This design was run with a modified .lib file in place of the original IHP SG13G2 PDK's. Gate delays, capacitances and power were changed (see the excerpt below), so these are not the results of the original IHP SG13G2. The PDK's .lef, .gds and wire RC files are unchanged.

$ cat config.mk
export PLATFORM = ihp-sg13g2
export DESIGN_NAME = adder_sched
export DESIGN_NICKNAME = d
export VERILOG_FILES = /design/src/rtl/adder_sched_pkg.sv /design/src/rtl/adder_sched_add.sv /design/src/rtl/adder_sched_rr_arbiter.sv /design/src/rtl/adder_sched.sv
export SDC_FILE = /design/constraint.sdc
export NUM_CORES = 1
export LEC_CHECK = 0
export BUFFER_PORTS_ARGS = -buffer_cell sg13g2_buf_2
export CAP_MARGIN = 20
export CORE_MARGIN = 20
export CORE_UTILIZATION = 45
export DETAILED_ROUTE_END_ITERATION = 16
export LIB_FILES = /design/modified/sg13g2_stdcell_typ_1p20V_25C.lib
export PLACE_DENSITY_LB_ADDON = 0.1
export SETUP_SLACK_MARGIN = 0.15
export SLEW_MARGIN = 10
export SYNTH_ARGS = -nofsm -noshare
export SYNTH_HDL_FRONTEND = slang
export SYNTH_SLANG_ARGS = --single-unit
$ cat constraint.sdc
create_clock -name clk -period 4.28 [get_ports clk]
set_input_delay 0.214 -clock clk [delete_from_list [all_inputs] [get_ports clk]]
set_output_delay 0.214 -clock clk [all_outputs]
set_load 0.03 [all_outputs]
$ cat src/rtl/adder_sched_pkg.sv
// adder_sched_pkg -- shared types and helpers for the shared-adder scheduler.
//   sched_state_e : output-slot state (EMPTY / FULL)
//   MAX_IDW       : widest requester ID supported (R <= 16)
//   id_w()        : requester-ID width for a given requester count
//   next_ptr()    : round-robin successor of a requester index, modulo R
package adder_sched_pkg;

  typedef enum logic {
    EMPTY = 1'b0,
    FULL  = 1'b1
  } sched_state_e;

  localparam int MAX_IDW = 4;

  // ID width for r requesters; never below 1 so the ID port always exists.
  function automatic int id_w(input int r);
    return (r <= 2) ? 1 : $clog2(r);
  endfunction

  // Successor of ptr in a ring of r requesters.
  function automatic logic [MAX_IDW-1:0] next_ptr(input logic [MAX_IDW-1:0] ptr,
                                                  input int r);
    return (ptr == MAX_IDW'(r - 1)) ? '0 : MAX_IDW'(ptr + 1'b1);
  endfunction

endpackage

$ cat src/rtl/adder_sched_add.sv
// adder_sched_add -- the shared N-bit combinational adder element.
//   a, b  in  N  operands
//   cin   in  1  carry-in
//   sum   out N  sum modulo 2^N
//   cout  out 1  carry-out of the N-bit add
module adder_sched_add #(
  parameter int N = 8
) (
  input  logic [N-1:0] a,
  input  logic [N-1:0] b,
  input  logic         cin,
  output logic [N-1:0] sum,
  output logic         cout
);

  // Full N+1-bit add so the carry is never truncated.
  assign {cout, sum} = {1'b0, a} + {1'b0, b} + {{N{1'b0}}, cin};

endmodule

$ cat src/rtl/adder_sched_rr_arbiter.sv
// rr_arbiter -- purely combinational round-robin pick.
//   req     in  R    request vector
//   ptr     in  IDW  highest-priority index this cycle
//   en      in  1    grant allowed (slot can accept)
//   gnt     out R    one-hot grant, all zero when disabled or idle
//   gnt_idx out IDW  index of the granted requester (valid when any_gnt)
//   any_gnt out 1    a grant is issued this cycle
module rr_arbiter #(
  parameter int R   = 4,
  parameter int IDW = 2
) (
  input  logic [R-1:0]   req,
  input  logic [IDW-1:0] ptr,
  input  logic           en,
  output logic [R-1:0]   gnt,
  output logic [IDW-1:0] gnt_idx,
  output logic           any_gnt
);

  logic [IDW-1:0] idx;
  logic           hit;

  // Scan the ring from the farthest offset back to ptr itself so that the
  // last hit written is the one closest to ptr.
  always_comb begin
    idx = '0;
    hit = 1'b0;
    for (int k = R - 1; k >= 0; k--) begin
      if (req[IDW'((int'(ptr) + k) % R)]) begin
        idx = IDW'((int'(ptr) + k) % R);
        hit = 1'b1;
      end
    end
  end

  assign any_gnt = en & hit;
  assign gnt_idx = idx;
  assign gnt     = any_gnt ? (R'(1) << idx) : '0;

endmodule

$ cat src/rtl/adder_sched.sv
// adder_sched -- round-robin scheduler sharing one N-bit adder among R
// requesters, with a single registered result slot.
//   clk        in   1      clock, rising edge
//   rst        in   1      asynchronous active-low reset
//   req_valid  in   R      per-requester operand valid
//   req_ready  out  R      per-requester accept (at most one hot)
//   req_a      in   R*N    packed operand A, requester i at [i*N +: N]
//   req_b      in   R*N    packed operand B, same packing
//   req_cin    in   R      per-requester carry-in
//   res_valid  out  1      result slot occupied
//   res_ready  in   1      consumer takes the result
//   res_sum    out  N      registered sum
//   res_cout   out  1      registered carry-out
//   res_id     out  IDW    requester that produced the result
//   res_ovf    out  1      signed overflow (only with ADDER_SCHED_OVF_EN)
// Build option: define ADDER_SCHED_OVF_EN to add the res_ovf output.
module adder_sched
  import adder_sched_pkg::*;
#(
  parameter  int N   = 8,
  parameter  int R   = 4,
  localparam int IDW = $clog2(R)
) (
  input  logic           clk,
  input  logic           rst,
  input  logic [R-1:0]   req_valid,
  output logic [R-1:0]   req_ready,
  input  logic [R*N-1:0] req_a,
  input  logic [R*N-1:0] req_b,
  input  logic [R-1:0]   req_cin,
  output logic           res_valid,
  input  logic           res_ready,
  output logic [N-1:0]   res_sum,
  output logic           res_cout,
  output logic [IDW-1:0] res_id
`ifdef ADDER_SCHED_OVF_EN
  ,
  output logic           res_ovf
`endif
);

  typedef struct packed {
    logic           cout;
    logic [N-1:0]   sum;
    logic [IDW-1:0] id;
`ifdef ADDER_SCHED_OVF_EN
    logic           ovf;
`endif
  } res_t;

  sched_state_e        state_q, state_d;
  logic [IDW-1:0]      ptr_q;
  res_t                res_q, res_d;

  logic [R-1:0][N-1:0] a_arr, b_arr;
  logic [R-1:0]        gnt;
  logic [IDW-1:0]      gnt_idx;
  logic                any_gnt;
  logic                can_accept;
  logic                xfer;
  logic                consume;
  logic [N-1:0]        a_sel, b_sel, sum_w;
  logic                cin_sel, cout_w;

  assign a_arr = req_a;
  assign b_arr = req_b;

  assign res_valid  = (state_q == FULL);
  assign consume    = res_valid & res_ready;
  assign can_accept = (state_q == EMPTY) | consume;

  // rst gates the arbiter so no ready is advertised while held in reset,
  // even though the slot itself reads as EMPTY then.
  rr_arbiter #(.R(R), .IDW(IDW)) u_arb (
    .req     (req_valid),
    .ptr     (ptr_q),
    .en      (can_accept & rst),
    .gnt     (gnt),
    .gnt_idx (gnt_idx),
    .any_gnt (any_gnt)
  );

  assign req_ready = gnt;
  assign xfer      = any_gnt;

  // Operand steering into the single shared adder.
  assign a_sel   = a_arr[gnt_idx];
  assign b_sel   = b_arr[gnt_idx];
  assign cin_sel = req_cin[gnt_idx];

  adder_sched_add #(.N(N)) u_add (
    .a    (a_sel),
    .b    (b_sel),
    .cin  (cin_sel),
    .sum  (sum_w),
    .cout (cout_w)
  );

  // Next-state and next-result. A transfer wins over a plain consume, which
  // gives back-to-back replacement with no bubble. A consume alone only
  // frees the slot; the data fields keep their last values.
  always_comb begin
    state_d = state_q;
    res_d   = res_q;
    if (xfer) begin
      state_d   = FULL;
      res_d.sum  = sum_w;
      res_d.cout = cout_w;
      res_d.id   = gnt_idx;
`ifdef ADDER_SCHED_OVF_EN
      res_d.ovf  = (a_sel[N-1] == b_sel[N-1]) & (sum_w[N-1] != a_sel[N-1]);
`endif
    end else if (consume) begin
      state_d = EMPTY;
    end
  end

  always_ff @(posedge clk or negedge rst) begin
    if (!rst) state_q <= EMPTY;
    else      state_q <= state_d;
  end

  always_ff @(posedge clk or negedge rst) begin
    if (!rst) begin
      res_q <= '0;
      ptr_q <= '0;
    end else begin
      res_q <= res_d;
      // Pointer only advances past a granted requester; idle and
      // backpressured cycles leave it alone.
      if (xfer) ptr_q <= IDW'(next_ptr(MAX_IDW'(gnt_idx), R));
    end
  end

  assign res_sum  = res_q.sum;
  assign res_cout = res_q.cout;
  assign res_id   = res_q.id;
`ifdef ADDER_SCHED_OVF_EN
  assign res_ovf  = res_q.ovf;
`endif

endmodule

$ cat ihp-sg13g2_excerpts/config.mk
# Some lines of ihp-sg13g2/config.mk
# A value set with ?= is a default, which the design's own settings replace.
export DONT_USE_CELLS += \
sg13g2_lgcp_1 \
sg13g2_sighold \
sg13g2_slgcp_1 \
sg13g2_dfrbp_2
export MIN_ROUTING_LAYER    ?= Metal2
export MAX_ROUTING_LAYER    ?= Metal5
$ cat ihp-sg13g2_excerpts/tech.lef
# Some lines of ihp-sg13g2/lef/sg13g2_tech.lef
LAYER Metal2
  TYPE ROUTING ;
  DIRECTION VERTICAL ;
  PITCH 0.48 ;
  WIDTH 0.20 ;
END Metal2
LAYER Metal3
  TYPE ROUTING ;
  DIRECTION HORIZONTAL ;
  PITCH 0.42 ;
  WIDTH 0.20 ;
END Metal3
LAYER Metal4
  TYPE ROUTING ;
  DIRECTION VERTICAL ;
  PITCH 0.48 ;
  WIDTH 0.20 ;
END Metal4
LAYER Metal5
  TYPE ROUTING ;
  DIRECTION HORIZONTAL ;
  PITCH 0.42 ;
  WIDTH 0.20 ;
END Metal5
# Some lines of ihp-sg13g2/lef/sg13g2_stdcell.lef
SITE CoreSite
  CLASS CORE ;
  SIZE 0.48 BY 3.78 ;
END CoreSite
$ cat ihp-sg13g2_excerpts/setRC.tcl
# Some lines of ihp-sg13g2/setRC.tcl
# kohm/um and pF/um, for estimates until the routed wires are extracted.
set_layer_rc -layer Metal2 -resistance 2.53519E-03 -capacitance 1.69121E-04
set_layer_rc -layer Metal3 -resistance 1.54329E-03 -capacitance 1.82832E-04
set_layer_rc -layer Metal4 -resistance 6.31424E-04 -capacitance 1.66454E-04
set_layer_rc -layer Metal5 -resistance 6.84051E-04 -capacitance 8.57431E-05
set_wire_rc -signal -resistance 2.07259E-03 -capacitance 1.73072E-04
set_wire_rc -clock -resistance 2.48603E-03 -capacitance 1.44812E-04
$ cat ihp-sg13g2_excerpts/modified/cells.lib
/* Modified .lib (not the original IHP SG13G2 values) */
/* Excerpt of the modified library that the flow read. Cells: for some kinds of gate, the type with
   the most total area after synthesis (run 1). Some cells of the worst setup path after layout (run
   1) are included. Some of that path's arcs have their delay table, with only the index points near
   the path's slews and loads. Of an arc's conditions, only those that set its delay on the path are
   kept. The other tables are samples, cut to their first index points. Everything else is left out.
   */
/* /design/modified/sg13g2_stdcell_typ_1p20V_25C.lib (modified) */
library (sg13g2_stdcell_typ_1p20V_25C) {
  delay_model : table_lookup;
  capacitive_load_unit (1,pf);
  leakage_power_unit : "1pW";
  time_unit : "1ns";
  voltage_unit : "1V";
  nom_voltage : 1.2;
  power_lut_template (POWER_7x7ds1) {
    variable_1 : input_transition_time;
    variable_2 : total_output_net_capacitance;
  }
  lu_table_template (TIMING_DELAY_7x7ds1) {
    variable_1 : input_net_transition;
    variable_2 : total_output_net_capacitance;
  }
  power_lut_template (passive_POWER_7x1ds1) {
    variable_1 : input_transition_time;
  }
  cell (sg13g2_a21oi_1) {
    area : 9.072;
    cell_leakage_power : 66.3967;
    pin (Y) {
      direction : "output";
      function : "!((A1*A2)+B1)";
    }
    pin (A1) {
      direction : "input";
      capacitance : 0.00229058;
      rise_capacitance : 0.0022693;
      fall_capacitance : 0.00231186;
    }
    pin (A2) {
      direction : "input";
      capacitance : 0.00231761;
      rise_capacitance : 0.00235282;
      fall_capacitance : 0.0022824;
    }
    pin (B1) {
      direction : "input";
      capacitance : 0.0021875;
      rise_capacitance : 0.00224109;
      fall_capacitance : 0.00213392;
    }
  }
  cell (sg13g2_a221oi_1) {
    area : 14.5152;
    pin (Y) {
      direction : "output";
      function : "!((A1*A2)+(B1*B2)+C1)";
      timing () {
        related_pin : "B1";
        timing_sense : negative_unate;
        timing_type : combinational;
        when : "(A1 * !A2 * B2 * !C1)";
        cell_rise (TIMING_DELAY_7x7ds1) {
          index_1 ("0.0186, 0.0966, 0.174");
          index_2 ("0.001, 0.0234, 0.039, 0.0648");
          values ( \
            "0.0839833, 0.260684, 0.381733, 0.581632", \
            "0.107452, 0.286836, 0.40841, 0.608853", \
            "0.124596, 0.309687, 0.431566, 0.632318" \
          );
        }
      }
    }
    pin (A1) {
      direction : "input";
      capacitance : 0.00225458;
      rise_capacitance : 0.00223535;
      fall_capacitance : 0.00227381;
    }
    pin (A2) {
      direction : "input";
      capacitance : 0.00228188;
      rise_capacitance : 0.00231858;
      fall_capacitance : 0.00224518;
    }
    pin (B1) {
      direction : "input";
      capacitance : 0.00222264;
      rise_capacitance : 0.00221632;
      fall_capacitance : 0.00222897;
    }
    pin (B2) {
      direction : "input";
      capacitance : 0.00229565;
      rise_capacitance : 0.00234479;
      fall_capacitance : 0.00224651;
    }
    pin (C1) {
      direction : "input";
      capacitance : 0.00217048;
      rise_capacitance : 0.00222936;
      fall_capacitance : 0.00211161;
    }
  }
  cell (sg13g2_and2_1) {
    area : 9.072;
    cell_leakage_power : 60.5484;
    pin (X) {
      direction : "output";
      function : "(A*B)";
    }
    pin (A) {
      direction : "input";
      capacitance : 0.00203405;
      rise_capacitance : 0.0020355;
      fall_capacitance : 0.00203259;
    }
    pin (B) {
      direction : "input";
      capacitance : 0.0020289;
      rise_capacitance : 0.0020716;
      fall_capacitance : 0.00198619;
    }
  }
  cell (sg13g2_and3_1) {
    area : 12.7008;
    pin (X) {
      direction : "output";
      function : "(A*B*C)";
      timing () {
        related_pin : "B";
        timing_sense : positive_unate;
        timing_type : combinational;
        cell_rise (TIMING_DELAY_7x7ds1) {
          index_1 ("0.0186, 0.0966, 0.174");
          index_2 ("0.001, 0.0234");
          values ( \
            "0.135774, 0.239164", \
            "0.1778, 0.282178", \
            "0.209002, 0.31566" \
          );
        }
      }
    }
    pin (A) {
      direction : "input";
      capacitance : 0.00202858;
      rise_capacitance : 0.00202288;
      fall_capacitance : 0.00203426;
    }
    pin (B) {
      direction : "input";
      capacitance : 0.00201153;
      rise_capacitance : 0.00204522;
      fall_capacitance : 0.00197783;
    }
    pin (C) {
      direction : "input";
      capacitance : 0.00201798;
      rise_capacitance : 0.00206129;
      fall_capacitance : 0.00197468;
    }
  }
  cell (sg13g2_buf_1) {
    area : 7.2576;
    pin (X) {
      direction : "output";
      function : "A";
      timing () {
        related_pin : "A";
        timing_sense : positive_unate;
        timing_type : combinational;
        cell_rise (TIMING_DELAY_7x7ds1) {
          index_1 ("0.174, 0.3294, 0.6408");
          index_2 ("0.039, 0.0648");
          values ( \
            "0.310797, 0.415105", \
            "0.35697, 0.460806", \
            "0.42357, 0.527274" \
          );
        }
      }
    }
    pin (A) {
      direction : "input";
      capacitance : 0.00205968;
      rise_capacitance : 0.00208638;
      fall_capacitance : 0.00203299;
    }
  }
  cell (sg13g2_buf_8) {
    area : 23.5872;
    cell_leakage_power : 325.564;
    pin (X) {
      direction : "output";
      function : "A";
    }
    pin (A) {
      direction : "input";
      capacitance : 0.00779486;
      rise_capacitance : 0.00792505;
      fall_capacitance : 0.00766468;
    }
  }
  cell (sg13g2_dfrbpq_1) {
    area : 48.9888;
    cell_leakage_power : 296.099;
    pin (Q) {
      direction : "output";
      function : "IQ";
      timing () {
        related_pin : "CLK";
        timing_sense : non_unate;
        timing_type : rising_edge;
        cell_rise (TIMING_DELAY_7x7ds1) {
          index_1 ("0.0186, 0.0966");
          index_2 ("0.001, 0.0234");
          values ( \
            "0.186011, 0.263652", \
            "0.230721, 0.309045" \
          );
        }
      }
    }
    pin (CLK) {
      direction : "input";
      capacitance : 0.00249271;
      rise_capacitance : 0.00267242;
      fall_capacitance : 0.00228306;
      internal_power () {
        rise_power (passive_POWER_7x1ds1) {
          index_1 ("0.0186, 0.0966, 0.174");
          values ( \
            "0.0100526, 0.00970106, 0.00972508" \
          );
        }
      }
    }
    pin (D) {
      direction : "input";
      capacitance : 0.00127766;
      rise_capacitance : 0.00126858;
      fall_capacitance : 0.00128675;
    }
    pin (RESET_B) {
      direction : "input";
      capacitance : 0.00457799;
      rise_capacitance : 0.00458693;
      fall_capacitance : 0.00457054;
    }
    ff (IQ,IQN) {
      clear : "RESET_B'";
      clocked_on : "CLK";
      next_state : "D";
    }
  }
  cell (sg13g2_inv_1) {
    area : 5.4432;
    cell_leakage_power : 46.6224;
    pin (Y) {
      direction : "output";
      function : "!(A)";
      timing () {
        related_pin : "A";
        timing_sense : negative_unate;
        timing_type : combinational;
        cell_rise (TIMING_DELAY_7x7ds1) {
          index_1 ("0.0186, 0.0966");
          index_2 ("0.001, 0.0234");
          values ( \
            "0.0316696, 0.130741", \
            "0.0613434, 0.196164" \
          );
        }
      }
    }
    pin (A) {
      direction : "input";
      capacitance : 0.00235131;
      rise_capacitance : 0.00239374;
      fall_capacitance : 0.00230888;
    }
  }
  cell (sg13g2_mux2_1) {
    area : 18.144;
    pin (X) {
      direction : "output";
      function : "(!S*A0)+(S*A1)";
      timing () {
        related_pin : "S";
        timing_sense : negative_unate;
        timing_type : combinational;
        when : "(A0 * !A1)";
        cell_fall (TIMING_DELAY_7x7ds1) {
          index_1 ("0.0966, 0.174");
          index_2 ("0.001, 0.0234");
          values ( \
            "0.232189, 0.321296", \
            "0.260909, 0.349857" \
          );
        }
      }
    }
    pin (A0) {
      direction : "input";
      capacitance : 0.00278055;
      rise_capacitance : 0.00282301;
      fall_capacitance : 0.00273808;
    }
    pin (A1) {
      direction : "input";
      capacitance : 0.00288461;
      rise_capacitance : 0.0029269;
      fall_capacitance : 0.00284232;
    }
    pin (S) {
      direction : "input";
      capacitance : 0.00505031;
      rise_capacitance : 0.00509659;
      fall_capacitance : 0.00500403;
    }
  }
  cell (sg13g2_mux4_1) {
    area : 38.1024;
    cell_leakage_power : 232.488;
    pin (X) {
      direction : "output";
      function : "(A0*(!S0*!S1))+(A1*(S0*!S1))+(A2*(!S0*S1))+(A3*(S0*S1))";
      internal_power () {
        related_pin : "S1";
        rise_power (POWER_7x7ds1) {
          index_1 ("0.0186, 0.0966, 0.174");
          index_2 ("0.001, 0.0234");
          values ( \
            "0.00572608, 0.00595647", \
            "0.005952, 0.00623105", \
            "0.0061614, 0.00637246" \
          );
        }
      }
    }
    pin (A0) {
      direction : "input";
      capacitance : 0.0027824;
      rise_capacitance : 0.00282588;
      fall_capacitance : 0.00273892;
    }
    pin (A1) {
      direction : "input";
      capacitance : 0.00275974;
      rise_capacitance : 0.00280055;
      fall_capacitance : 0.00271894;
    }
    pin (A2) {
      direction : "input";
      capacitance : 0.00278105;
      rise_capacitance : 0.0028228;
      fall_capacitance : 0.0027393;
    }
    pin (A3) {
      direction : "input";
      capacitance : 0.00284281;
      rise_capacitance : 0.00288339;
      fall_capacitance : 0.00280222;
    }
    pin (S0) {
      direction : "input";
      capacitance : 0.00824878;
      rise_capacitance : 0.00983066;
      fall_capacitance : 0.0066669;
    }
    pin (S1) {
      direction : "input";
      capacitance : 0.00501805;
      rise_capacitance : 0.0050733;
      fall_capacitance : 0.0049628;
    }
  }
  cell (sg13g2_nand2_1) {
    area : 7.2576;
    cell_leakage_power : 63.3716;
    pin (Y) {
      direction : "output";
      function : "!(A*B)";
    }
    pin (A) {
      direction : "input";
      capacitance : 0.00279935;
      rise_capacitance : 0.00283981;
      fall_capacitance : 0.00275889;
    }
    pin (B) {
      direction : "input";
      capacitance : 0.00288878;
      rise_capacitance : 0.00300315;
      fall_capacitance : 0.00277439;
    }
  }
  cell (sg13g2_nand3b_1) {
    area : 12.7008;
    pin (Y) {
      direction : "output";
      function : "!(!A_N*B*C)";
      timing () {
        related_pin : "A_N";
        timing_sense : positive_unate;
        timing_type : combinational;
        cell_rise (TIMING_DELAY_7x7ds1) {
          index_1 ("0.174, 0.3294, 0.6408");
          index_2 ("0.001, 0.0234");
          values ( \
            "0.138075, 0.220815", \
            "0.176156, 0.260874", \
            "0.227727, 0.318707" \
          );
        }
      }
    }
    pin (A_N) {
      direction : "input";
      capacitance : 0.00215588;
      rise_capacitance : 0.00218494;
      fall_capacitance : 0.00212681;
    }
    pin (B) {
      direction : "input";
      capacitance : 0.0028839;
      rise_capacitance : 0.00298643;
      fall_capacitance : 0.00278136;
    }
    pin (C) {
      direction : "input";
      capacitance : 0.00290014;
      rise_capacitance : 0.00301782;
      fall_capacitance : 0.00278247;
    }
  }
  cell (sg13g2_nor2_1) {
    area : 7.2576;
    cell_leakage_power : 47.2664;
    pin (Y) {
      direction : "output";
      function : "!(A+B)";
      timing () {
        related_pin : "A";
        timing_sense : negative_unate;
        timing_type : combinational;
        cell_rise (TIMING_DELAY_7x7ds1) {
          index_1 ("0.0186, 0.0966");
          index_2 ("0.001, 0.0234, 0.039");
          values ( \
            "0.0448843, 0.185021, 0.281085", \
            "0.0702033, 0.218323, 0.314709" \
          );
        }
      }
    }
    pin (A) {
      direction : "input";
      capacitance : 0.00319271;
      rise_capacitance : 0.00316279;
      fall_capacitance : 0.00322264;
    }
    pin (B) {
      direction : "input";
      capacitance : 0.00306501;
      rise_capacitance : 0.00314241;
      fall_capacitance : 0.00298761;
    }
  }
  cell (sg13g2_o21ai_1) {
    area : 9.072;
    cell_leakage_power : 68.3856;
    pin (Y) {
      direction : "output";
      function : "!((A1+A2)*B1)";
      timing () {
        related_pin : "B1";
        timing_sense : negative_unate;
        timing_type : combinational;
        when : "(!A1 * A2)";
        cell_fall (TIMING_DELAY_7x7ds1) {
          index_1 ("0.0186, 0.0966, 0.174");
          index_2 ("0.001, 0.0234, 0.039");
          values ( \
            "0.0363337, 0.149251, 0.225725", \
            "0.0610693, 0.196237, 0.273862", \
            "0.0742042, 0.236403, 0.319294" \
          );
        }
      }
    }
    pin (A1) {
      direction : "input";
      capacitance : 0.00276467;
      rise_capacitance : 0.00284063;
      fall_capacitance : 0.00268871;
    }
    pin (A2) {
      direction : "input";
      capacitance : 0.00273929;
      rise_capacitance : 0.00289258;
      fall_capacitance : 0.002586;
    }
    pin (B1) {
      direction : "input";
      capacitance : 0.0026319;
      rise_capacitance : 0.00270569;
      fall_capacitance : 0.0025581;
    }
  }
  cell (sg13g2_or2_1) {
    area : 9.072;
    cell_leakage_power : 44.809;
    pin (X) {
      direction : "output";
      function : "(A+B)";
      timing () {
        related_pin : "A";
        timing_sense : positive_unate;
        timing_type : combinational;
        cell_rise (TIMING_DELAY_7x7ds1) {
          index_1 ("0.0186, 0.0966");
          index_2 ("0.001, 0.0234");
          values ( \
            "0.0597487, 0.129681", \
            "0.0991422, 0.16963" \
          );
        }
      }
    }
    pin (A) {
      direction : "input";
      capacitance : 0.00278969;
      rise_capacitance : 0.00277901;
      fall_capacitance : 0.00280035;
    }
    pin (B) {
      direction : "input";
      capacitance : 0.00259575;
      rise_capacitance : 0.00265432;
      fall_capacitance : 0.00253716;
    }
  }
  cell (sg13g2_xnor2_1) {
    area : 14.5152;
    cell_leakage_power : 140.232;
    pin (Y) {
      direction : "output";
      function : "!(A^B)";
      timing () {
        related_pin : "A";
        timing_sense : non_unate;
        timing_type : combinational;
        cell_rise (TIMING_DELAY_7x7ds1) {
          index_1 ("0.0186, 0.0966, 0.174");
          index_2 ("0.001, 0.0234");
          values ( \
            "0.055484, 0.190143", \
            "0.0835766, 0.222955", \
            "0.101028, 0.251294" \
          );
        }
      }
      internal_power () {
        related_pin : "B";
        rise_power (POWER_7x7ds1) {
          index_1 ("0.0186, 0.0966");
          index_2 ("0.001, 0.0234, 0.039");
          values ( \
            "0.0058069, 0.00578277, 0.00565102", \
            "0.00556075, 0.00567584, 0.00564787" \
          );
        }
      }
    }
    pin (A) {
      direction : "input";
      capacitance : 0.0062964;
      rise_capacitance : 0.00633358;
      fall_capacitance : 0.00625923;
    }
    pin (B) {
      direction : "input";
      capacitance : 0.00569891;
      rise_capacitance : 0.00572276;
      fall_capacitance : 0.00567505;
    }
  }
}
# results with the modified .lib
# Use of the excerpt's cells after synthesis (run 1)
[synth_cells_by_type] cell_type="dfrbpq_1" count=14 area_um2=685.8
[synth_cells_by_type] cell_type="mux4_1" count=17 area_um2=647.7
[synth_cells_by_type] cell_type="xnor2_1" count=11 area_um2=159.7
[synth_cells_by_type] cell_type="o21ai_1" count=15 area_um2=136.1
[synth_cells_by_type] cell_type="nand2_1" count=15 area_um2=108.9
[synth_cells_by_type] cell_type="a21oi_1" count=8 area_um2=72.6
[synth_cells_by_type] cell_type="buf_8" count=3 area_um2=70.8
[synth_cells_by_type] cell_type="and2_1" count=6 area_um2=54.4
[synth_cells_by_type] cell_type="nor2_1" count=7 area_um2=50.8
[synth_cells_by_type] cell_type="mux2_1" count=2 area_um2=36.3
[synth_cells_by_type] cell_type="a221oi_1" count=2 area_um2=29.0
[synth_cells_by_type] cell_type="buf_1" count=4 area_um2=29.0
[synth_cells_by_type] cell_type="inv_1" count=5 area_um2=27.2
[synth_cells_by_type] cell_type="nand3b_1" count=2 area_um2=25.4
[synth_cells_by_type] cell_type="or2_1" count=2 area_um2=18.1
[synth_cells_by_type] cell_type="and3_1" count=1 area_um2=12.7
[synth_cells_by_type] cell_type="other types (15)" count=40 area_um2=469.7
[synth_cells_by_type] cell_type="total" count=154 area_um2=2634.3

# Cell delays on the worst setup path of the routed design (run 1)
# Loads are pin plus wire capacitance. Wire resistance can move a delay away from a plain table lookup.
[layout_path_start] path_kind="reg-to-reg" launch_clk_at_ns=0.2585
[layout_path_arcs] cell_type="dfrbpq_1" pins="CLK to Q" edges="rise to rise" wire_delay_in_ns=0.0000 in_slew_ns=0.0672 fanout=5 load_cap_pF=0.0230 arc_delay_ns=0.2905
[layout_path_arcs] cell_type="mux2_1" pins="S to X" edges="rise to fall" wire_delay_in_ns=0.0002 in_slew_ns=0.1188 fanout=1 load_cap_pF=0.0036 arc_delay_ns=0.2506
[layout_path_arcs] cell_type="a221oi_1" pins="B1 to Y" edges="fall to rise" wire_delay_in_ns=0.0000 in_slew_ns=0.0500 fanout=5 load_cap_pF=0.0313 arc_delay_ns=0.3322
[layout_path_arcs] cell_type="buf_1" pins="A to X" edges="rise to rise" wire_delay_in_ns=0.0006 in_slew_ns=0.3875 fanout=5 load_cap_pF=0.0411 arc_delay_ns=0.3777
[layout_path_arcs] cell_type="buf_1" pins="A to X" edges="rise to rise" wire_delay_in_ns=0.0002 in_slew_ns=0.2519 fanout=8 load_cap_pF=0.0534 arc_delay_ns=0.3914
[layout_path_arcs] cell_type="mux4_1" pins="S1 to X" edges="rise to rise" wire_delay_in_ns=0.0002 in_slew_ns=0.3220 fanout=4 load_cap_pF=0.0170 arc_delay_ns=0.2847
[layout_path_arcs] cell_type="o21ai_1" pins="B1 to Y" edges="rise to fall" wire_delay_in_ns=0.0002 in_slew_ns=0.1250 fanout=1 load_cap_pF=0.0031 arc_delay_ns=0.0795
[layout_path_arcs] cell_type="a221oi_1" pins="B2 to Y" edges="fall to rise" wire_delay_in_ns=0.0000 in_slew_ns=0.0645 fanout=7 load_cap_pF=0.0274 arc_delay_ns=0.3167
[layout_path_arcs] cell_type="nand3b_1" pins="A_N to Y" edges="rise to rise" wire_delay_in_ns=0.0002 in_slew_ns=0.3460 fanout=2 load_cap_pF=0.0068 arc_delay_ns=0.2008
[layout_path_arcs] cell_type="and3_1" pins="B to X" edges="rise to rise" wire_delay_in_ns=0.0000 in_slew_ns=0.0699 fanout=2 load_cap_pF=0.0074 arc_delay_ns=0.1929
[layout_path_arcs] cell_type="a22oi_1" pins="B2 to Y" edges="rise to fall" wire_delay_in_ns=0.0001 in_slew_ns=0.0652 fanout=1 load_cap_pF=0.0048 arc_delay_ns=0.0591
[layout_path_arcs] cell_type="o21ai_1" pins="A1 to Y" edges="fall to rise" wire_delay_in_ns=0.0000 in_slew_ns=0.0606 fanout=1 load_cap_pF=0.0027 arc_delay_ns=0.1122
[layout_capture] arrival_ns=3.1488 required_ns=4.3874 setup_slack_ns=1.2386

# results with the modified .lib
==> results of run 1 <==
where the power goes:
| group | internal, mW | total, mW | switching (mW) |
|---|---|---|---|
| combinational | 0.207 | 0.469 | 0.262 |
| clock | 0.0219 | 0.0465 | 0.0245 |
| sequential | 0.226 | 0.245 | 0.0185 |
| total | 0.455 | 0.760 | 0.305 |
sequential cells by signal (all words and copies together), names as in the netlist:
| register | cells |
|---|---|
| ptr_q | 2 |
| res_valid | 1 |
| res_sum | 8 |
| res_cout | 1 |
| res_id | 2 |
cells in the mapped netlist (all sizes together):
master / number
nor2: 7
nand3b: 2
nand2b: 5
xor2: 5
dfrbpq: 14
or2: 2
mux4: 17
nor4: 4
buf: 10
inv: 7
a22oi: 5
nand4: 1
xnor2: 11
nand2: 15
mux2: 2
o21ai: 15
a21o: 2
and2: 6
nor2b: 3
a221oi: 2
a21oi: 9
and3: 1
nand3: 4
nor3: 5
worst reg2reg max path, delay by kind of cell, from the launching register on:
family | cells | stage delay, ns
compound gates | 5 | 0.90
buf+inv | 2 | 0.77
flops | 1 | 0.29
mux | 2 | 0.53
simple gates | 2 | 0.39
final timing paths:
check / to / depth (start not counted) / from / slack (ns)
max: res_cout / 11 / ptr_q[1] / 1.24
min: res_valid / 3 / rst / 0.19
max reg2reg: res_cout / 11 / ptr_q[1] / 1.24
min reg2reg: res_id[0] / 1 / res_id[0] / 0.35
max in group asynchronous: res_sum[6] / 3 / rst / 3.39
min in group asynchronous: res_id[1] / 2 / rst / 0.52
cells by family (layout without fill, tap and decap cells):
logic type,after synthesis,in the layout
simple gates,55,55
flops,14,14
compound gates,33,33
xor+xnor,16,16
mux,19,19
buf+inv,17,110
final cells by class:
cell class	instances	share of cell area
Multi-Input combinational cell	123	0.511
Timing Repair Buffer	100	0.262
Sequential cell	14	0.202
Clock buffer	3	0.0128
Inverter	7	0.0123
layer usage:
layer	up-vias	global-route usage
Metal1	781	-
Metal4	0	0
Metal2	667	0.169
Metal5	-	0
Metal3	29	0.112
stage by stage:
step | util | instance area, um2
3_3_place_gp | 0.613 | 3360
5_1_grt | 0.621 | 3400
3_5_place_dp | 0.613 | 3360
6_report | 0.621 | 3400
2_1_floorplan | - | 2630
4_1_cts | 0.621 | 3400
==> flow_summary.ini, run 1 <==
[timing]
rsz0062_at_grt = false
timing.hold.ws_ns = 0.194
clock-skew-final_ns = 0.00128
finalCritPeriodShare = 0.711
fmax_mhz = 329
fanout_violations = 0
setup_tns_ns = 0
worst_slack_ns = 1.24
hold_viol = 0
slew_headroom = 0.845
setup_viol = 0
fin_crit_ns = 3.04
tightest_slew_ns = 0.388
drv_slew = 0

[layout]
area_delta_synth_final_pct = 29.1
fin_cells = 247
nFillCells = 302
final_common_cell = buf_2
layout-drive-gt1-share = 0.401
diodes = 0
final_nets = 324
multi_input_area_um2 = 1740
seqCellArea_um2 = 686
mostFrequentLayoutCells = buf_2, mux4_1, nand2_1, o21ai_1, dfrbpq_1

[critical_path]
critical_path_class = flip-flop to flip-flop
worst-path-max-fanout = 8
cp.arrival_ns = 3.15
path_delay_family = compound AO/OA/AOI/OAI gates
cp_slowest_cell = buf_1
worstPathRequired_ns = 4.39
start_kind = flip-flop
crit_chain = mux2_1, a221oi_1, buf_1, buf_1, mux4_1, o21ai_1, a221oi_1, nand3b_1, and3_1, a22oi_1, o21ai_1
cp-end-kind = flip-flop
slowest_delay_ns = 0.39
crit_buf_inv = 2

[clocking]
cts_tree = done
cts_setup_buffers = 0
cts_inserted_buffers = 3
path_clk_slew_ns = 0.07
cts_buffer_depth = 2
hold_buffers = 0
clock_latency_ns = 0.26
cts_root_buf = buf_4
cts.htree.levels = 1
ctsResizeCount = 0
cts_num_sinks = 14

[route]
dr_wl_metal4_um = 139
drc = 0
dr.max_layer_used = Metal4
wl_metal3_mm = 3.25
drt_first_pass_iters = 4
drt_iter0_drc = 79
wl_per_cell_um = 28.0
final_antenna_net_count = 0
vias_per_cell = 5.98
num_vias = 1477
metal2Wirelength_mm = 3.52
wl_mm = 6.92

[power_and_ir_drop]
peakVddDrop_mv = 1.31
power_uw = 760
p_leak_nw = 87.1
p_per_area_nw_per_um2 = 223

[logic_synthesis]
ys_types = 31
synth.mux.area_fraction = 0.260
synth_area_um2 = 2630
yosys.area_share.simple = 0.186
synth.area.top_cells = dfrbpq_1, mux4_1, xnor2_1, o21ai_1, nand2_1
synth_top_area_cell = dfrbpq_1
synth-compound-area-share = 0.126
synth_comb_area_leader = multiplexers
postSynthAreaPerCell_um2 = 17.1
synth-xor-area-share = 0.0882
yosys.area.top_type_share = 0.260
yosysSeqAreaShare = 0.260
syn-num-nets = 229
synth_warnings = 1
syn_inst = 154
ys_ff_latch = 14

[floorplanning]
die_h_um = 117
start_util = 0.481
tap_cells = 0
fp.dieW_um = 117
die_area_um2 = 13600
ios = 91
rows = 19
core_area_um2 = 5480

[placed_design]
post-place-cells = 244
place_ws_ns = 1.21
hpwl_mm = 6.10
io_buffers = 90
routabilityCongestion = 0.615

[global_routing]
grt_max_degree = 9
grt_pass1_wl_mm = 10.6
grt_use_total = 0.0684
overflow = 0
antenna_found_initial = 0
first_global_vias = 1610

[status]
status = finished, final reports clean

[job]
drv_cap = 0

[hold_path]
hold_class = input pin to flip-flop
Power figures use the tool's default switching activity.
==> run 2: changes to the inputs <==
ABC_AREA = 1   (was unset)
CORE_UTILIZATION = 42   (was 45)
clock period = 2.7 ns   (was 4.28 ns; I/O delays follow)
# results with the modified .lib
==> flow_summary.ini, run 2 <==
[timing]
fin_crit_ns = 2.59
rsz0062_at_grt = true
worst_slack_ns = 0.111
drv_slew = 0
fanout_violations = 0
setup_viol = 0
fmax_mhz = 386
clock-skew-final_ns = 0.00734
finalCritPeriodShare = 0.959
hold_viol = 0
slew_headroom = 0.886
tightest_slew_ns = 0.287

[logic_synthesis]
synth_area_um2 = 2460
ys_ff_latch = 14
postSynthAreaPerCell_um2 = 11.8
synth_top_area_cell = dfrbpq_1
synth.area.top_cells = dfrbpq_1, a22oi_1, nand2_1, a21oi_1, nor2_1
ys_types = 22
syn_inst = 209
syn-num-nets = 284
yosys_most_used_dff = dfrbpq_1
yosys.area.top_type_share = 0.279
synth.top_cells.by_count = nand2_1, a22oi_1, a21oi_1
synth_warnings = 1
post-synth-top-count-cell = nand2_1
yosysSeqAreaShare = 0.279

[critical_path]
critical_path_class = flip-flop to flip-flop
crit_chain = buf_8, xor2_1, a21oi_1, a21oi_2, inv_2, a21oi_2, nor2_2, inv_4, nor2_2, nand2_2, nand2_2, nor2_2, nor2_2, a21oi_2, o21ai_1, a21oi_2, o21ai_1, a21oi_2, o21ai_1, a21oi_2, xnor2_1, a21oi_1
cp.arrival_ns = 2.70
cp_slowest_cell = dfrbpq_2
worst-path-max-fanout = 6
cp_common_cell = a21oi_2
crit_buf_inv = 3
worstPathRequired_ns = 2.82
path_delay_family = compound AO/OA/AOI/OAI gates
cp-end-kind = flip-flop
slowest_delay_ns = 0.27
start_kind = flip-flop

[route]
num_vias = 1690
wl_per_cell_um = 21.4
wl_mm = 7.05
drc = 0
final_antenna_net_count = 0
vias_per_cell = 5.14
drt_iter0_drc = 60
drt_first_pass_iters = 4

[layout]
final_common_cell = buf_2
layout-drive-gt1-share = 0.419
finalCoreUtilization = 0.671
mostFrequentLayoutCells = buf_2, nand2_1, a22oi_1, buf_1
diodes = 0
final_nets = 406
area_delta_synth_final_pct = 49.6
largest_register_ffs = 8
nFillCells = 317

[clocking]
cts_root_buf = buf_4
cts.htree.levels = 1
path_clk_slew_ns = 0.07
clock_latency_ns = 0.26
cts_tree = done
hold_buffers = 0
cts_inserted_buffers = 3
cts_buffer_depth = 2
cts_num_sinks = 14

[floorplanning]
start_util = 0.448
ios = 91
die_area_um2 = 13600
core_area_um2 = 5480
rows = 19
die_h_um = 116
fp.dieW_um = 116
tap_cells = 0

[job]
drv_cap = 0

[placed_design]
place_ws_ns = -0.0824
routabilityCongestion = 0.574
io_buffers = 90
hpwl_mm = 5.83

[global_routing]
grt_use_total = 0.0699
grt_max_degree = 9
antenna_found_initial = 0
grt_pass1_wl_mm = 10.9
first_global_vias = 1819
overflow = 0

[status]
status = finished, final reports clean

[hold_path]
hold_class = input pin to flip-flop
-- run 2: changes by cell type after synthesis, sizes merged, moves of 12 or more --
cell / before / now
mux4: 17 / 0
o21ai: 15 / 3
a22oi: 5 / 29
a21oi: 9 / 31
nand2: 15 / 43
nor2: 7 / 27
inv: 7 / 24
-- run 2: path summary, 6_finish.rpt --
check                              to  slack, ns  cells past startpoint  startpoint
max in group asynchronous  res_sum[5]       2.08                      2         rst
hold / removal              res_valid       0.14                      4   res_ready
min in group asynchronous    ptr_q[0]       0.20                      1         rst
setup reg to reg           res_sum[7]       0.11                     22    ptr_q[0]
setup / recovery           res_sum[7]       0.11                     22    ptr_q[0]
hold reg to reg            res_sum[4]       0.35                      2  res_sum[4]
-- run 2: kinds of logic after synthesis --
kind of cell,share of synthesized area
and+or+nand+nor,0.269
AOI/OAI and AO/OA,0.267
DFF,0.279
xor gates and xnor gates,0.0946
buffers and inverters,0.0901
-- run 2: final cells by class --
class	instances	area (um2)	area share
repair buffers	125	1180	0.321
clock buffers	3	43.5	0.0118
flip-flops and latches	14	688	0.187
multi-input cells	163	1620	0.440
inverters	24	147	0.0400
-- run 2: stage by stage --
stage	instances	hold WS [ns]	setup TNS (ns)	area, um2
CTS	323	0.126	0	3510
finish	329	0.136	0	3680
detailed placement	308	0.329	-0.188	3330
global route	329	0.164	-0.474	3680
floorplan	209	0.250	0	2460
global placement	308	0.328	0	3330
-- run 2: timing repair --
item                       4_1_cts  5_1_grt
cloned                           0        0
setup buffers                   12        6
setup endpoints to repair        4        6
hold endpoints to repair         0        0
pin swaps                        9       14
resized for setup               14       21
-- run 2: worst min-delay path: cells and delay by family --
kind / cells / cell delay, ns
AOI/OAI and AO/OA: 1 / 0.06
buffers and inverters: 3 / 0.16
-- run 2: metal layers --
metal	up-vias	global-route usage	routed length, um
Metal5	-	0	0
Metal4	0	0	55
Metal1	951	-	-
Metal2	723	0.163	3690
Metal3	16	0.122	3300
Power of run 2 is left out: the tool's default activity adds up to more than one toggle a clock period on the data nets, which glitch-free logic cannot reach.
==> run 3: changes to the inputs <==
GPL_TIMING_DRIVEN = 0   (was unset)
SETUP_SLACK_MARGIN = unset   (was 0.15)
# results with the modified .lib
==> flow_summary.ini, run 3 (synthesized netlist as in run 2, its figures left out) <==
[status]
status = complete, but fails checks
violations = setup timing

[timing]
setup_viol = 5
fanout_violations = 0
setup_tns_ns = -0.685
hold_viol = 0
drv_slew = 0
fmax_mhz = 347
rsz0062_at_grt = true
slew_headroom = 0.891
worst_slack_ns = -0.182
fin_crit_ns = 2.88
tightest_slew_ns = 0.272
clock-skew-final_ns = 0.0000942
finalCritPeriodShare = 1.07

[route]
final_antenna_net_count = 0
metal2Wirelength_mm = 4.13
wl_metal3_mm = 3.66
dr_wl_metal4_um = 180
wl_mm = 7.97
drc = 0
wl_per_cell_um = 22.6
drt_iter0_drc = 115
num_vias = 1876
drt_first_pass_iters = 4
vias_per_cell = 5.31

[global_routing]
globalRoutemetal3Util = 0.127
grt_pass1_wl_mm = 12.1
grt_max_degree = 9
metal4_usage = 0
grt_use_total = 0.0776
grt_busiest_layer = Metal2
antenna_found_initial = 0
metal2_usage = 0.191
first_global_vias = 1885
overflow = 0

[floorplanning]
die_area_um2 = 13600
ios = 91
die_h_um = 116
rows = 19
core_area_um2 = 5480
tap_cells = 0
fp.dieW_um = 116
start_util = 0.448

[layout]
final_common_cell = buf_2
layout-drive-gt1-share = 0.399
fin_cells = 353
diodes = 0
final_nets = 430
area_delta_synth_final_pct = 60.4
mostFrequentLayoutCells = buf_2, buf_1, nand2_1, a22oi_1, nor2_1
largest_register_ffs = 8

[clocking]
cts_root_buf = buf_4
clock_latency_ns = 0.25
cts_tree = done
hold_buffers = 0
path_clk_slew_ns = 0.06
cts_inserted_buffers = 3
cts_num_sinks = 14
cts.htree.levels = 1
cts_buffer_depth = 2

[critical_path]
cp.arrival_ns = 2.99
critical_path_class = flip-flop to flip-flop
start_kind = flip-flop
worstPathRequired_ns = 2.81
cp-end-kind = flip-flop
worst-path-max-fanout = 8

[placed_design]
io_buffers = 90
post-place-cells = 311
place_ws_ns = -0.899
routabilityCongestion = 0.593
hpwl_mm = 5.95

[hold_path]
hold_class = input pin to flip-flop

[job]
drv_cap = 0
run 3: changes by cell type in the layout (fill, tap and decap cells not counted), moves of 3 or more:
cell / before / now
buf_1: 25 / 41
buf_2: 93 / 96
buf_8: 6 / 9
nand2_1: 33 / 36
nand2_2: 10 / 7
nor2_1: 20 / 23
nor2_2: 7 / 4
run 3: cell type report:
type / count / area, um2
Clock buffer: 3 / 43.5
Multi-Input combinational cell: 163 / 1610
Buffer: 8 / 127
Timing Repair Buffer: 141 / 1330
Sequential cell: 14 / 688
Fill cell: 287 / 1540
Inverter: 24 / 149
run 3: path summary, 6_finish.rpt:
path / start / to / slack (ns) / depth (start not counted)
min in group asynchronous: rst / res_sum[4] / 0.43 / 2
max in group asynchronous: rst / ptr_q[1] / 2.24 / 2
setup / recovery: ptr_q[0] / res_sum[7] / -0.18 / 22
hold reg to reg: res_sum[4] / res_sum[4] / 0.35 / 2
setup reg to reg: ptr_q[0] / res_sum[7] / -0.18 / 22
hold / removal: res_ready / res_valid / 0.16 / 4
run 3: metrics by stage:
| stage | hold WS [ns] | area [um2] | util |
|---|---|---|---|
| after floorplan | 0.250 | 2460 | - |
| after global placement | 0.328 | 3270 | 0.597 |
| after detailed placement | 0.328 | 3360 | 0.613 |
| after CTS | 0.141 | 3840 | 0.700 |
| after global routing | 0.191 | 3940 | 0.719 |
| final | 0.156 | 3940 | 0.719 |
run 3: worst max-delay path: stages (launching register included):
cell and delay [ns]:
dfrbpq_2 0.24, buf_8 0.12, buf_16 0.11, xor2_1 0.13, nand2_2 0.08, nand2_1 0.08
a21oi_2 0.08, nor2b_1 0.05, a21oi_2 0.08, buf_8 0.15, nor2b_2 0.16, buf_2 0.16
buf_4 0.16, a22oi_1 0.07, nand2_1 0.09, xor2_1 0.17, a21oi_2 0.08, o21ai_1 0.17
a21oi_2 0.09, o21ai_1 0.21, a21oi_2 0.10, xnor2_1 0.10, a21oi_1 0.06
run 3: layer usage:
metal / share of wire / vias up
Metal3: 0.46 / 51
Metal1: - / 999
Metal4: 0.023 / 0
Metal2: 0.52 / 826
Metal5: 0 / -
run 3: timing repair:
| item | 4_1_cts | 5_1_grt |
|---|---|---|
| pin swaps | 12 | 11 |
| setup buffers | 29 | 11 |
| gates resized for setup | 38 | 8 |
| endpoints found under the setup margin | 11 | 7 |
| gates cloned | 0 | 0 |
Power of run 3 is left out for the same reason.
